$ cat src/rtl/shifter_pkg.sv
// rtl/shifter_pkg.sv - shared constants and state encoding for the right shifter
package shifter_pkg;

  localparam int DATA_W = 32;

  localparam logic [1:0] MODE_LSR = 2'b00;
  localparam logic [1:0] MODE_ASR = 2'b01;
  localparam logic [1:0] MODE_ROR = 2'b10;

  typedef enum logic [1:0] {
    IDLE  = 2'd0,
    SHIFT = 2'd1,
    DONE  = 2'd2
  } state_t;

endpackage

$ cat src/rtl/right_shift_step.sv
// rtl/right_shift_step.sv - one combinational right shift/rotate step of size k
module right_shift_step
  import shifter_pkg::*;
(
  input  logic [DATA_W-1:0] value,
  input  logic [4:0]        k,
  input  logic [1:0]        mode,
  output logic [DATA_W-1:0] shifted,
  output logic              out_bit
);

  logic [5:0] left_amt;

  // Rotate is built from two logical shifts; a left shift by 32 (k = 0) yields 0,
  // so the rotate degenerates to the identity as it should.
  assign left_amt = 6'd32 - {1'b0, k};

  // Select fill behaviour by mode; mode 11 falls through to LSR.
  always_comb begin
    shifted = value >> k;
    case (mode)
      MODE_ASR: shifted = $signed(value) >>> k;
      MODE_ROR: shifted = (value >> k) | (value << left_amt);
      default:  shifted = value >> k;
    endcase
    // The last bit leaving the bottom is value[k-1]; nothing leaves when k = 0.
    out_bit = (k != 5'd0) ? value[k - 5'd1] : 1'b0;
  end

endmodule

$ cat src/rtl/right_shift_unit.sv
// rtl/right_shift_unit.sv - iterative LSR/ASR/ROR unit shifting up to STEP bits per cycle
module right_shift_unit
  import shifter_pkg::*;
#(
  parameter int STEP = 4
) (
  input  logic              clk,
  input  logic              reset,
  input  logic              start,
  input  logic [DATA_W-1:0] data,
  input  logic [4:0]        amount,
  input  logic [1:0]        mode,
  output logic              busy,
  output logic              done,
  output logic [DATA_W-1:0] result,
  output logic              carry_out
);

  localparam logic [4:0] STEP_K = 5'(STEP);

  state_t            state;
  logic [DATA_W-1:0] acc;
  logic [4:0]        remaining;
  logic [1:0]        mode_q;
  logic [4:0]        k;
  logic [4:0]        remaining_next;
  logic [DATA_W-1:0] step_value;
  logic              step_bit;

  // Step size is the smaller of what is left and the per-cycle limit, so
  // remaining can never wrap below zero.
  always_comb begin
    k              = (remaining < STEP_K) ? remaining : STEP_K;
    remaining_next = remaining - k;
  end

  right_shift_step u_step (
    .value   (acc),
    .k       (k),
    .mode    (mode_q),
    .shifted (step_value),
    .out_bit (step_bit)
  );

  // Control FSM plus accumulator, counter and carry registers.
  always_ff @(posedge clk or posedge reset) begin
    if (reset) begin
      state     <= IDLE;
      acc       <= '0;
      remaining <= '0;
      mode_q    <= MODE_LSR;
      carry_out <= 1'b0;
    end else begin
      case (state)
        IDLE: begin
          if (start) begin
            acc       <= data;
            remaining <= amount;
            mode_q    <= mode;
            carry_out <= 1'b0;
            state     <= (amount == 5'd0) ? DONE : SHIFT;
          end
        end
        SHIFT: begin
          acc       <= step_value;
          carry_out <= step_bit;
          remaining <= remaining_next;
          if (remaining_next == 5'd0) begin
            state <= DONE;
          end
        end
        DONE: begin
          state <= IDLE;
        end
        default: begin
          state <= IDLE;
        end
      endcase
    end
  end

  // Status decodes straight from the state flops, so reset clears them at once.
  assign busy   = (state != IDLE);
  assign done   = (state == DONE);
  assign result = acc;

endmodule

$ cat config.mk
export PLATFORM = asap7
export DESIGN_NAME = right_shift_unit
export DESIGN_NICKNAME = d
export VERILOG_FILES = /design/src/rtl/shifter_pkg.sv /design/src/rtl/right_shift_step.sv /design/src/rtl/right_shift_unit.sv
export SDC_FILE = /design/constraint.sdc
export NUM_CORES = 1
export LEC_CHECK = 0
export BUFFER_PORTS_ARGS = -buffer_cell BUFx3_ASAP7_75t_R
export CAP_MARGIN = 20
export CORE_MARGIN = 1.5
export CORE_UTILIZATION = 50
export CORNER = TC
export DETAILED_ROUTE_END_ITERATION = 12
export PLACE_DENSITY = 0.71
export SLEW_MARGIN = 25
export SYNTH_ARGS = -nofsm -noshare
export SYNTH_HDL_FRONTEND = slang
export SYNTH_HIERARCHICAL = 1
export SYNTH_MINIMUM_KEEP_SIZE = 0
export SYNTH_SLANG_ARGS = --single-unit
$ cat constraint.sdc
# times in ps, capacitances in fF
create_clock -name clk -period 725 [get_ports clk]
set_clock_uncertainty 20 [all_clocks]
set_input_delay 145 -clock clk [delete_from_list [all_inputs] [get_ports clk]]
set_output_delay 145 -clock clk [all_outputs]
set_load 0.5 [all_outputs]
==> flow_metrics.py, run 1 <==
metrics = {
    "pwr": {
        "power.internal_mw": 0.724,
        "p_leak_nw": 82.2,
        "power.total_mw": 1.42,
        "swShare_pct": 49.1,
        "p_sw_mw": 0.699,
        "comb_power_share_pct": 86.5,
        "vdd_drop_max_uv": 2920,
        "p_clk_share_pct": 2.9,
        "power_density_over_cell_area_nw_per_um2": 13200,
        "power_frac_seq_pct": 10.6,
    },
    "worst_setup_path": {
        "critPathLaunchType": "flop",
        "timing.critical_path.to_type": "flop",
        "biggest_fanout_along_the_worst_timing_path": 47,
        "timing.critical_path.mode_cell": "AND2x2_ASAP7_75t_R",
        "worst_path_max_delay_cell": "AND2x2_ASAP7_75t_R",
        "slowest_delay_ps": 80,
        "worstPathRequired_ps": 763,
        "crit_chain": "AND2x2 > AND3x1 > BUFx6f > OR3x1 > AND2x2 > AND2x2 > AO21x1 > AND2x2 > OR4x1 > AO221x1 > AND3x1 > AO21x1 > OA21x2",
        "cp.arrival_ps": 640,
        "timing.setup.critical_path_class": "reg -> reg",
    },
    "drt": {
        "drcViolationCount": 0,
        "drtAntennaViolNets": 0,
        "route.detailed.vias_per_inst": 9.14,
        "dr.first_iter.drc_count": 378,
        "drtPass1Iterations": 4,
        "dr_total_vias": 9926,
        "avgRoutedWirePerCell_um": 2.91,
        "drt_wl_total_mm": 3.17,
    },
    "clock_network": {
        "clkLatencyLatePin_ps": 61,
        "postCtsHoldBufs": 0,
        "clockRootBuffer": "BUFx4_ASAP7_75t_R",
        "number_of_buffers_on_the_longest_clock_path": 2,
        "htree_levels": 2,
        "postCtsSetupRepairBufs": 0,
        "worst_setup_hold_path_clk_slew_ps": 29,
        "cts_num_sinks": 42,
        "tritoncts": "built",
        "num_cts_buffers": 5,
        "postCtsResizedCells": 0,
    },
    "global_route": {
        "pin_count_of_the_biggest_net_entering_global_routing": 69,
        "global_route.overflow_total": 0,
        "global_route.usage.total_pct": 12.3,
        "first_pass_grt_wire_length_mm": 4.66,
        "grt.m3_usage_pct": 24.4,
        "m2_usage_pct": 27.2,
        "globalRoute.busiestLayer": "M2",
        "globalRoutem4Util_pct": 5.56,
        "via_count_of_the_first_global_routing_pass": 8251,
    },
    "floorplanning": {
        "fp-row-count": 52,
        "die_h_um": 17.2,
        "die_w_um": 17.2,
        "initial_cell_density_of_the_core_pct": 50.5,
        "die_area_um2": 295,
        "design.core.area_um2": 199,
        "pin_count": 77,
    },
    "sta": {
        "final.min_clock_period_ps": 602,
        "timing_worst_slew_pin_value_ps": 221,
        "finalHoldViolCount": 0,
        "whs_ps": 48.9,
        "maxSlewViolCount": 0,
        "max_slew_margin_pct": 30.9,
        "rsz0062_at_grt": "false",
        "maxClockFrequency_mhz": 1660,
        "setup-violations-final": 0,
        "finalSetupTns_ps": 0,
        "fin_crit_sh_pct": 83.1,
    },
    "yosys": {
        "ys_seq_area_share_pct": 15.9,
        "ys.flop_type": "DFFASRHQNx1_ASAP7_75t_R",
        "synth.cell_area_um2": 100,
        "count_of_mapped_cells_out_of_synthesis": 924,
        "ys_async_sr_fraction_pct": 100,
        "postSynthAreaPerCell_um2": 0.109,
        "ys_seq_elements": 42,
        "ys_types": 40,
        "yosysWarnings": 33,
    },
    "worst_hold_path": {
        "hold_class": "reg -> reg",
    },
    "status": {
        "status": "finished clean",
    },
    "final_layout": {
        "finish.net_count": 1023,
        "drive_above_1_share_pct": 38.6,
        "fin_util_pct": 54.1,
        "syn_to_layout_area_delta_pct": 7.08,
        "diodes": 0,
        "fill_cells": 1133,
        "stdcell_count": 1086,
    },
    "run": {
        "max_cap_violations": 0,
    },
    "place": {
        "io_buffers": 76,
        "place_hpwl_mm": 2.38,
        "placed_cells": 1078,
        "rd_place_congestion": 0.639,
    },
}
power by group through the flow:
stage,Sequential (mW),Clock (mW),Combinational [mW]
2_1_floorplan,0.148,0,1.03
3_3_place_gp,0.152,0,1.19
3_5_place_dp,0.153,0,1.19
4_1_cts,0.151,0.0412,1.20
5_1_grt,0.153,0.0432,1.26
6_report,0.151,0.0409,1.23
metrics by stage:
step	setup WS, ps	cell area, um^2
finish	123	107
global route	127	107
CTS	148	107
detailed placement	151	107
global placement	157	106
floorplan	249	102
routing by layer:
metal / up-vias / wire length [um]
M1: 3470 / -
M6: 0 / 3
M2: 5285 / 977
M3: 1059 / 1510
M7: - / 0
M4: 110 / 575
M5: 2 / 97
flip-flops by register name (all words and copies together) (netlist names):
name / flops
carry_out: 1
result: 32
state: 2
mode_q: 2
remaining: 5
critical path, delay by kind of cell, from the launching register on:
family,cells,cell delay [ps]
DFF,1,75
and+or+nand+nor,8,340
AOI/OAI and AO/OA,4,103
buffers and inverters,1,29
layout by cell type (no fill, tap or decap), types with 2 or more instances in the layout:
| master | n |
|---|---|
| AND2x2_ASAP7_75t_R | 41 |
| AND3x1_ASAP7_75t_R | 60 |
| AND4x1_ASAP7_75t_R | 4 |
| AO211x2_ASAP7_75t_R | 3 |
| AO21x1_ASAP7_75t_R | 133 |
| AO21x2_ASAP7_75t_R | 2 |
| AO221x1_ASAP7_75t_R | 31 |
| AO22x1_ASAP7_75t_R | 11 |
| AO32x1_ASAP7_75t_R | 14 |
| AOI211x1_ASAP7_75t_R | 14 |
| AOI21x1_ASAP7_75t_R | 12 |
| AOI221x1_ASAP7_75t_R | 2 |
| BUFx3_ASAP7_75t_R | 85 |
| BUFx4_ASAP7_75t_R | 5 |
| BUFx6f_ASAP7_75t_R | 5 |
| DFFASRHQNx1_ASAP7_75t_R | 42 |
| INVx1_ASAP7_75t_R | 68 |
| INVx2_ASAP7_75t_R | 3 |
| INVx3_ASAP7_75t_R | 3 |
| NAND2x1_ASAP7_75t_R | 63 |
| NOR2x1_ASAP7_75t_R | 19 |
| OA211x2_ASAP7_75t_R | 85 |
| OA21x2_ASAP7_75t_R | 89 |
| OA22x2_ASAP7_75t_R | 2 |
| OA33x2_ASAP7_75t_R | 3 |
| OAI21x1_ASAP7_75t_R | 33 |
| OAI22x1_ASAP7_75t_R | 4 |
| OR2x2_ASAP7_75t_R | 48 |
| OR3x1_ASAP7_75t_R | 42 |
| OR4x1_ASAP7_75t_R | 4 |
| TIEHIx1_ASAP7_75t_R | 42 |
| TIELOx1_ASAP7_75t_R | 2 |
| XNOR2x2_ASAP7_75t_R | 2 |
final timing paths:
path,from,to,slack [ps],cells past startpoint
max in group asynchronous,reset,result[12]$_DFFE_PP0P_,547,3
min reg2reg,result[19]$_DFFE_PP0P_,result[19]$_DFFE_PP0P_,49,2
min,result[19]$_DFFE_PP0P_,result[19]$_DFFE_PP0P_,49,2
max reg2reg,remaining[3]$_DFFE_PP0P_,result[21]$_DFFE_PP0P_,123,13
max,remaining[3]$_DFFE_PP0P_,result[21]$_DFFE_PP0P_,123,13
min in group asynchronous,reset,state[1]$_DFFE_PP0P_,99,3
area by class of cell:
cell class | instances | area, um^2 | area share [%]
multi-input combinational | 726 | 74.4 | 69.3
clock buffer | 5 | 0.510 | 0.475
clock inverter | 3 | 0.248 | 0.231
tie | 44 | 1.92 | 1.79
tap | 104 | 3.03 | 2.82
timing repair buffer | 90 | 8.16 | 7.60
sequential | 42 | 15.9 | 14.8
inverter | 72 | 3.22 | 3.00
cell families after synthesis:
kind of cell | count (synthesis) | share of synthesized area (%)
other cells | 2 | 0.0872
buf+inv | 154 | 9.88
simple gates | 283 | 24.9
flops | 42 | 15.9
xor+xnor | 3 | 0.494
compound gates | 440 | 48.8
cells in the mapped netlist, types with 3 or more instances:
master                     n  area, um^2
AND2x2_ASAP7_75t_R        41        3.59
AND3x1_ASAP7_75t_R        60        5.25
AND4x1_ASAP7_75t_R         4       0.408
AO211x2_ASAP7_75t_R        3       0.700
AO21x1_ASAP7_75t_R       133        11.6
AO221x1_ASAP7_75t_R       31        4.52
AO22x1_ASAP7_75t_R        11        1.44
AO32x1_ASAP7_75t_R        14        1.63
AOI211x1_ASAP7_75t_R      14        2.45
AOI21x1_ASAP7_75t_R       12        1.40
BUFx2_ASAP7_75t_R         65        4.74
BUFx3_ASAP7_75t_R          9       0.787
BUFx4f_ASAP7_75t_R         3       0.350
BUFx6f_ASAP7_75t_R         4       0.583
DFFASRHQNx1_ASAP7_75t_R   42        15.9
INVx1_ASAP7_75t_R         70        3.06
NAND2x1_ASAP7_75t_R       63        5.51
NOR2x1_ASAP7_75t_R        19        1.66
OA211x2_ASAP7_75t_R       85        9.91
OA21x2_ASAP7_75t_R        89        9.08
OA33x2_ASAP7_75t_R         3       0.437
OAI21x1_ASAP7_75t_R       33        3.85
OAI22x1_ASAP7_75t_R        4       0.583
OR2x2_ASAP7_75t_R         48        4.20
OR3x1_ASAP7_75t_R         42        3.67
OR4x1_ASAP7_75t_R          4       0.408
(Power assumes the default switching activity.)
==> inputs of run 2 (changes only) <==
- clock period: 725 -> 560 ps (I/O delays scaled with it)
==> run 2 against run 1 <==
Compared with the run above:
- sequential share of layout area decreased by 0.10 points
- die area is the same
- via count up 0.49%
- final cell count is 0.55% higher
- register-to-register slack worse by 98 ps
==> flow_metrics.py, run 2 (synthesis results as in run 1) <==
metrics = {
    "status": {
        "status": "finished clean",
    },
    "global_route": {
        "global_route.overflow_total": 0,
        "global_route.usage.total_pct": 12.4,
        "first_pass_grt_wire_length_mm": 4.68,
        "via_count_of_the_first_global_routing_pass": 8183,
        "pin_count_of_the_biggest_net_entering_global_routing": 69,
    },
    "clock_network": {
        "postCtsHoldBufs": 0,
        "tritoncts": "built",
        "postCtsSetupRepairBufs": 0,
        "clkLatencyLatePin_ps": 62,
        "worst_setup_hold_path_clk_slew_ps": 27,
        "htree_levels": 2,
        "postCtsResizedCells": 0,
        "clockRootBuffer": "BUFx4_ASAP7_75t_R",
        "num_cts_buffers": 5,
        "number_of_buffers_on_the_longest_clock_path": 2,
        "cts_num_sinks": 42,
    },
    "drt": {
        "m2_length_mm": 1.05,
        "drcViolationCount": 0,
        "routed-wl-m3_mm": 1.51,
        "drt_wl_total_mm": 3.18,
        "route.detailed.vias_per_inst": 9.13,
        "drtAntennaViolNets": 0,
        "avgRoutedWirePerCell_um": 2.91,
        "dr_wl_m4_um": 518,
        "dr.first_iter.drc_count": 404,
        "drtPass1Iterations": 4,
        "dr_total_vias": 9975,
    },
    "worst_setup_path": {
        "biggest_fanout_along_the_worst_timing_path": 62,
        "critical-path-top-delay-family": "compound AO/OA/AOI/OAI gates",
        "slowest_delay_ps": 74,
        "worstReg2RegEnd": "result[31]$_DFFE_PP0P_",
        "timing.critical_path.to_type": "flop",
        "worstPathRequired_ps": 598,
        "regToRegStartpoint": "remaining[3]$_DFFE_PP0P_",
        "timing.critical_path.buf_inv": 1,
        "ff2ff_path_depth": 13,
        "timing.setup.critical_path_class": "reg -> reg",
        "worst_path_max_delay_cell": "DFFASRHQNx1_ASAP7_75t_R",
        "cp.arrival_ps": 573,
        "critPathLaunchType": "flop",
        "timing.critical_path.depth": 13,
        "crit_start": "remaining[3]$_DFFE_PP0P_",
        "crit_chain": "AND2x2 > AND3x1 > BUFx6f > OR2x2 > OA211x2 > OR3x1 > OA211x2 > AO21x1 > AO21x2 > AO32x1 > AND3x1 > AO21x1 > OA21x2",
        "critical_path.endpoint": "result[31]$_DFFE_PP0P_",
        "reg2reg_setup_slack_ps": 24,
    },
    "sta": {
        "maxClockFrequency_mhz": 1870,
        "finalHoldViolCount": 0,
        "maxSlewViolCount": 0,
        "setup-violations-final": 0,
        "finalSetupTns_ps": 0,
        "final.min_clock_period_ps": 536,
        "rsz0062_at_grt": "false",
        "timing_worst_slew_pin_value_ps": 134,
        "max_slew_margin_pct": 58.1,
        "fin_crit_sh_pct": 95.7,
    },
    "place": {
        "rd_place_congestion": 0.651,
        "placed_cell_area_um2": 107,
        "place_hpwl_mm": 2.39,
        "io_buffers": 76,
    },
    "pwr": {
        "swShare_pct": 49.1,
        "p_clk_share_pct": 2.9,
        "power_density_over_cell_area_nw_per_um2": 17100,
        "p_leak_nw": 83.7,
        "p_sw_mw": 0.910,
        "power.internal_mw": 0.944,
        "vdd_drop_max_uv": 3790,
        "comb_power_share_pct": 86.5,
        "power_frac_seq_pct": 10.6,
    },
    "floorplanning": {
        "initial_cell_density_of_the_core_pct": 50.5,
        "fp-row-count": 52,
        "die_h_um": 17.2,
        "design.core.area_um2": 199,
        "die_area_um2": 295,
        "die_w_um": 17.2,
        "pin_count": 77,
    },
    "final_layout": {
        "drive_above_1_share_pct": 39.0,
        "syn_to_layout_area_delta_pct": 7.83,
        "flip_flop_count_of_the_largest_register_after_layout": 32,
        "design_area_um2": 108,
        "final_cell_mix": "133 x AO21x1_ASAP7_75t_R, 89 x OA21x2_ASAP7_75t_R, 88 x BUFx3_ASAP7_75t_R",
        "diodes": 0,
        "layout.cells.most_common": "AO21x1_ASAP7_75t_R",
        "finish.net_count": 1029,
    },
    "worst_hold_path": {
        "min_delay_path_depth": 2,
        "hold_class": "reg -> reg",
    },
    "run": {
        "max_cap_violations": 0,
    },
}
## run 2: cell types whose count changed in the layout (fill, tap and decap cells not counted)
cell and delta:
BUFx10_ASAP7_75t_R +1, BUFx3_ASAP7_75t_R +3, BUFx6f_ASAP7_75t_R +2
## run 2: worst min-delay path by stage
stage / from / to / slack, ps
after floorplan: carry_out$_DFFE_PP0P_ / carry_out$_DFFE_PP0P_ / 47
after global placement: carry_out$_DFFE_PP0P_ / carry_out$_DFFE_PP0P_ / 50
after detailed placement: carry_out$_DFFE_PP0P_ / carry_out$_DFFE_PP0P_ / 50
after CTS: mode[0] / mode_q[0]$_DFFE_PP0P_ / 49
after global routing: mode[0] / mode_q[0]$_DFFE_PP0P_ / 45
final: result[23]$_DFFE_PP0P_ / result[23]$_DFFE_PP0P_ / 49
## run 2: layer usage
metal / global-route usage (%) / part of all wire (%) / vias up
M2: 28.8 / 33 / 5252
M6: 0 / 0.031 / 0
M7: 0 / 0 / -
M5: 2.64 / 3.1 / 2
M3: 24.6 / 48 / 1117
M4: 3.88 / 16 / 123
M1: - / - / 3481
## run 2: layout make-up
type	count	area (um^2)
Clock inverter	3	0.248
Timing Repair Buffer	96	8.92
Inverter	72	3.22
Tap cell	104	3.03
Sequential cell	42	15.9
Tie cell	44	1.92
Multi-Input combinational cell	726	74.4
Clock buffer	5	0.510
Fill cell	1129	90.5
## run 2: worst reg2reg max path: cells and delay by family (launching register included)
family | cells | stage delay (ps)
buffers and inverters | 1 | 34
AOI/OAI and AO/OA | 7 | 213
DFF | 1 | 74
and+or+nand+nor | 5 | 194
## run 2: power groups by stage
stage / clock (mW) / combinational (mW) / sequential, mW
after floorplan: 0 / 1.34 / 0.192
after global placement: 0 / 1.56 / 0.199
after detailed placement: 0 / 1.55 / 0.199
after CTS: 0.0536 / 1.56 / 0.196
after global routing: 0.0564 / 1.64 / 0.199
final: 0.0534 / 1.60 / 0.197
## run 2: metrics by stage
step	instances	power [mW]	hold slack (ps)	utilization [%]	worst slack, ps
floorplan	966	1.53	47.2	-	83.6
global placement	1084	1.76	49.8	54.1	52.6
detailed placement	1084	1.75	50.3	54.1	51.5
CTS	1092	1.81	48.7	54.5	50.3
global route	1092	1.90	45.1	54.5	22.7
finish	1092	1.85	49.1	54.5	24.4
==> inputs of run 3 (changes only) <==
- MAX_ROUTING_LAYER: unset -> M5
==> run 3 against run 2 <==
Compared with the run above:
- register-to-register slack better by 3 ps
- clock power down 0.9%
- combinational power about the same
- global-route usage up 3.7 points
- total power down 0.22%
- non-clock buffer count unchanged
- hold slack worse by 0.95 ps
- critical path depth unchanged
- fmax up 0.49%
- final cell count unchanged
- count of clock-buffer cells in the layout unchanged
- critical endpoint is now result[25]$_DFFE_PP0P_
==> flow_metrics.py, run 3 (synthesis results as in run 1) <==
metrics = {
    "final_layout": {
        "stdcell_count": 1092,
        "fill_cells": 1144,
        "drive_above_1_share_pct": 39.0,
        "finish.net_count": 1029,
        "syn_to_layout_area_delta_pct": 7.83,
        "final_cell_mix": "133 x AO21x1_ASAP7_75t_R, 89 x OA21x2_ASAP7_75t_R, 88 x BUFx3_ASAP7_75t_R",
        "diodes": 0,
        "sequential_cell_area_um2": 15.9,
        "layout.cells.most_common": "AO21x1_ASAP7_75t_R",
        "multi_input_comb_area_um2": 74.4,
        "flip_flop_count_of_the_largest_register_after_layout": 32,
    },
    "sta": {
        "finalSetupTns_ps": 0,
        "maxSlewViolCount": 0,
        "final.setup.worst_slack_ps": 26.9,
        "maxClockFrequency_mhz": 1880,
        "final.min_clock_period_ps": 533,
        "timing_worst_slew_pin_value_ps": 142,
        "max_slew_margin_pct": 55.7,
        "rsz0062_at_grt": "false",
        "finalHoldViolCount": 0,
        "fin_crit_sh_pct": 95.2,
        "setup-violations-final": 0,
    },
    "worst_setup_path": {
        "slowest_delay_ps": 74,
        "biggest_fanout_along_the_worst_timing_path": 62,
        "critPathLaunchType": "flop",
        "crit_chain": "AND2x2 > AND3x1 > BUFx6f > NAND2x1 > OA21x2 > AO22x1 > NOR2x1 > AO221x1 > OR3x1 > AO21x1 > AND3x1 > AO21x1 > OA21x2",
        "worst_path_max_delay_cell": "DFFASRHQNx1_ASAP7_75t_R",
        "cp.arrival_ps": 571,
        "timing.critical_path.buf_inv": 1,
        "worstPathRequired_ps": 598,
        "timing.critical_path.to_type": "flop",
        "critical-path-top-delay-family": "simple AND/OR/NAND/NOR gates",
        "timing.setup.critical_path_class": "reg -> reg",
    },
    "clock_network": {
        "num_cts_buffers": 5,
        "postCtsResizedCells": 0,
        "tritoncts": "built",
        "number_of_buffers_on_the_longest_clock_path": 2,
        "cts_num_sinks": 42,
        "postCtsHoldBufs": 0,
        "clkLatencyLatePin_ps": 61,
        "clockRootBuffer": "BUFx4_ASAP7_75t_R",
        "postCtsSetupRepairBufs": 0,
        "htree_levels": 2,
        "worst_setup_hold_path_clk_slew_ps": 29,
    },
    "drt": {
        "drt_wl_total_mm": 3.17,
        "drtAntennaViolNets": 0,
        "drtPass1Iterations": 4,
        "route.detailed.vias_per_inst": 8.96,
        "avgRoutedWirePerCell_um": 2.90,
        "drcViolationCount": 0,
        "dr.first_iter.drc_count": 417,
        "dr_total_vias": 9779,
    },
    "global_route": {
        "first_pass_grt_wire_length_mm": 4.68,
        "pin_count_of_the_biggest_net_entering_global_routing": 69,
        "global_route.usage.total_pct": 16.0,
        "global_route.overflow_total": 0,
        "via_count_of_the_first_global_routing_pass": 8306,
    },
    "floorplanning": {
        "die_w_um": 17.2,
        "initial_cell_density_of_the_core_pct": 50.5,
        "die_h_um": 17.2,
        "pin_count": 77,
        "die_area_um2": 295,
        "fp-row-count": 52,
        "design.core.area_um2": 199,
    },
    "place": {
        "place_hpwl_mm": 2.39,
        "rd_place_congestion": 0.719,
        "placed_cells": 1084,
        "io_buffers": 76,
        "detailedPlace.worstSlack_ps": 50.7,
    },
    "pwr": {
        "power_density_over_cell_area_nw_per_um2": 17100,
        "p_leak_nw": 83.7,
        "vdd_drop_max_uv": 3960,
    },
    "status": {
        "status": "finished clean",
    },
    "worst_hold_path": {
        "hold_class": "in -> reg",
    },
    "run": {
        "max_cap_violations": 0,
    },
}
## run 3: per-stage QoR
stage,power [mW],hold slack (ps),cell area [um^2],util [%]
finish,1.85,48.1,108,54.5
global route,1.90,44.4,108,54.5
CTS,1.81,48.2,108,54.5
detailed placement,1.75,49.6,107,54.1
global placement,1.76,49.8,107,54.1
floorplan,1.53,47.2,102,-
## run 3: cell type report
cell class	count	area share, %
clock inverters	3	0.229
inverters	72	2.98
repair buffers	96	8.25
tie cells	44	1.78
flip-flops and latches	42	14.7
clock buffers	5	0.472
well taps	104	2.80
multi-input cells	726	68.8
## run 3: final timing paths
path,startpoint,endpoint,slack (ps),depth (start not counted)
min reg2reg,carry_out$_DFFE_PP0P_,carry_out$_DFFE_PP0P_,48,2
min in group asynchronous,reset,state[0]$_DFFE_PP0P_,64,3
max reg2reg,remaining[3]$_DFFE_PP0P_,result[25]$_DFFE_PP0P_,27,13
min,mode[0],mode_q[0]$_DFFE_PP0P_,48,2
max in group asynchronous,reset,result[12]$_DFFE_PP0P_,412,3
max,remaining[3]$_DFFE_PP0P_,result[25]$_DFFE_PP0P_,27,13
## run 3: power breakdown
| group | leakage [nW] | switching, mW | internal (mW) |
|---|---|---|---|
| clock | 0.878 | 0.0341 | 0.0189 |
| sequential | 7.51 | 0.0364 | 0.159 |
| combinational | 75.3 | 0.835 | 0.766 |
| total | 83.7 | 0.906 | 0.944 |
## run 3: layer usage
metal	up-vias	routed length (um)	GRT usage, %
M3	1030	1500	24.2
M6	0	0	-
M1	3481	-	-
M4	126	496	4.03
M7	-	0	-
M2	5142	1050	28.5
M5	0	125	3.25
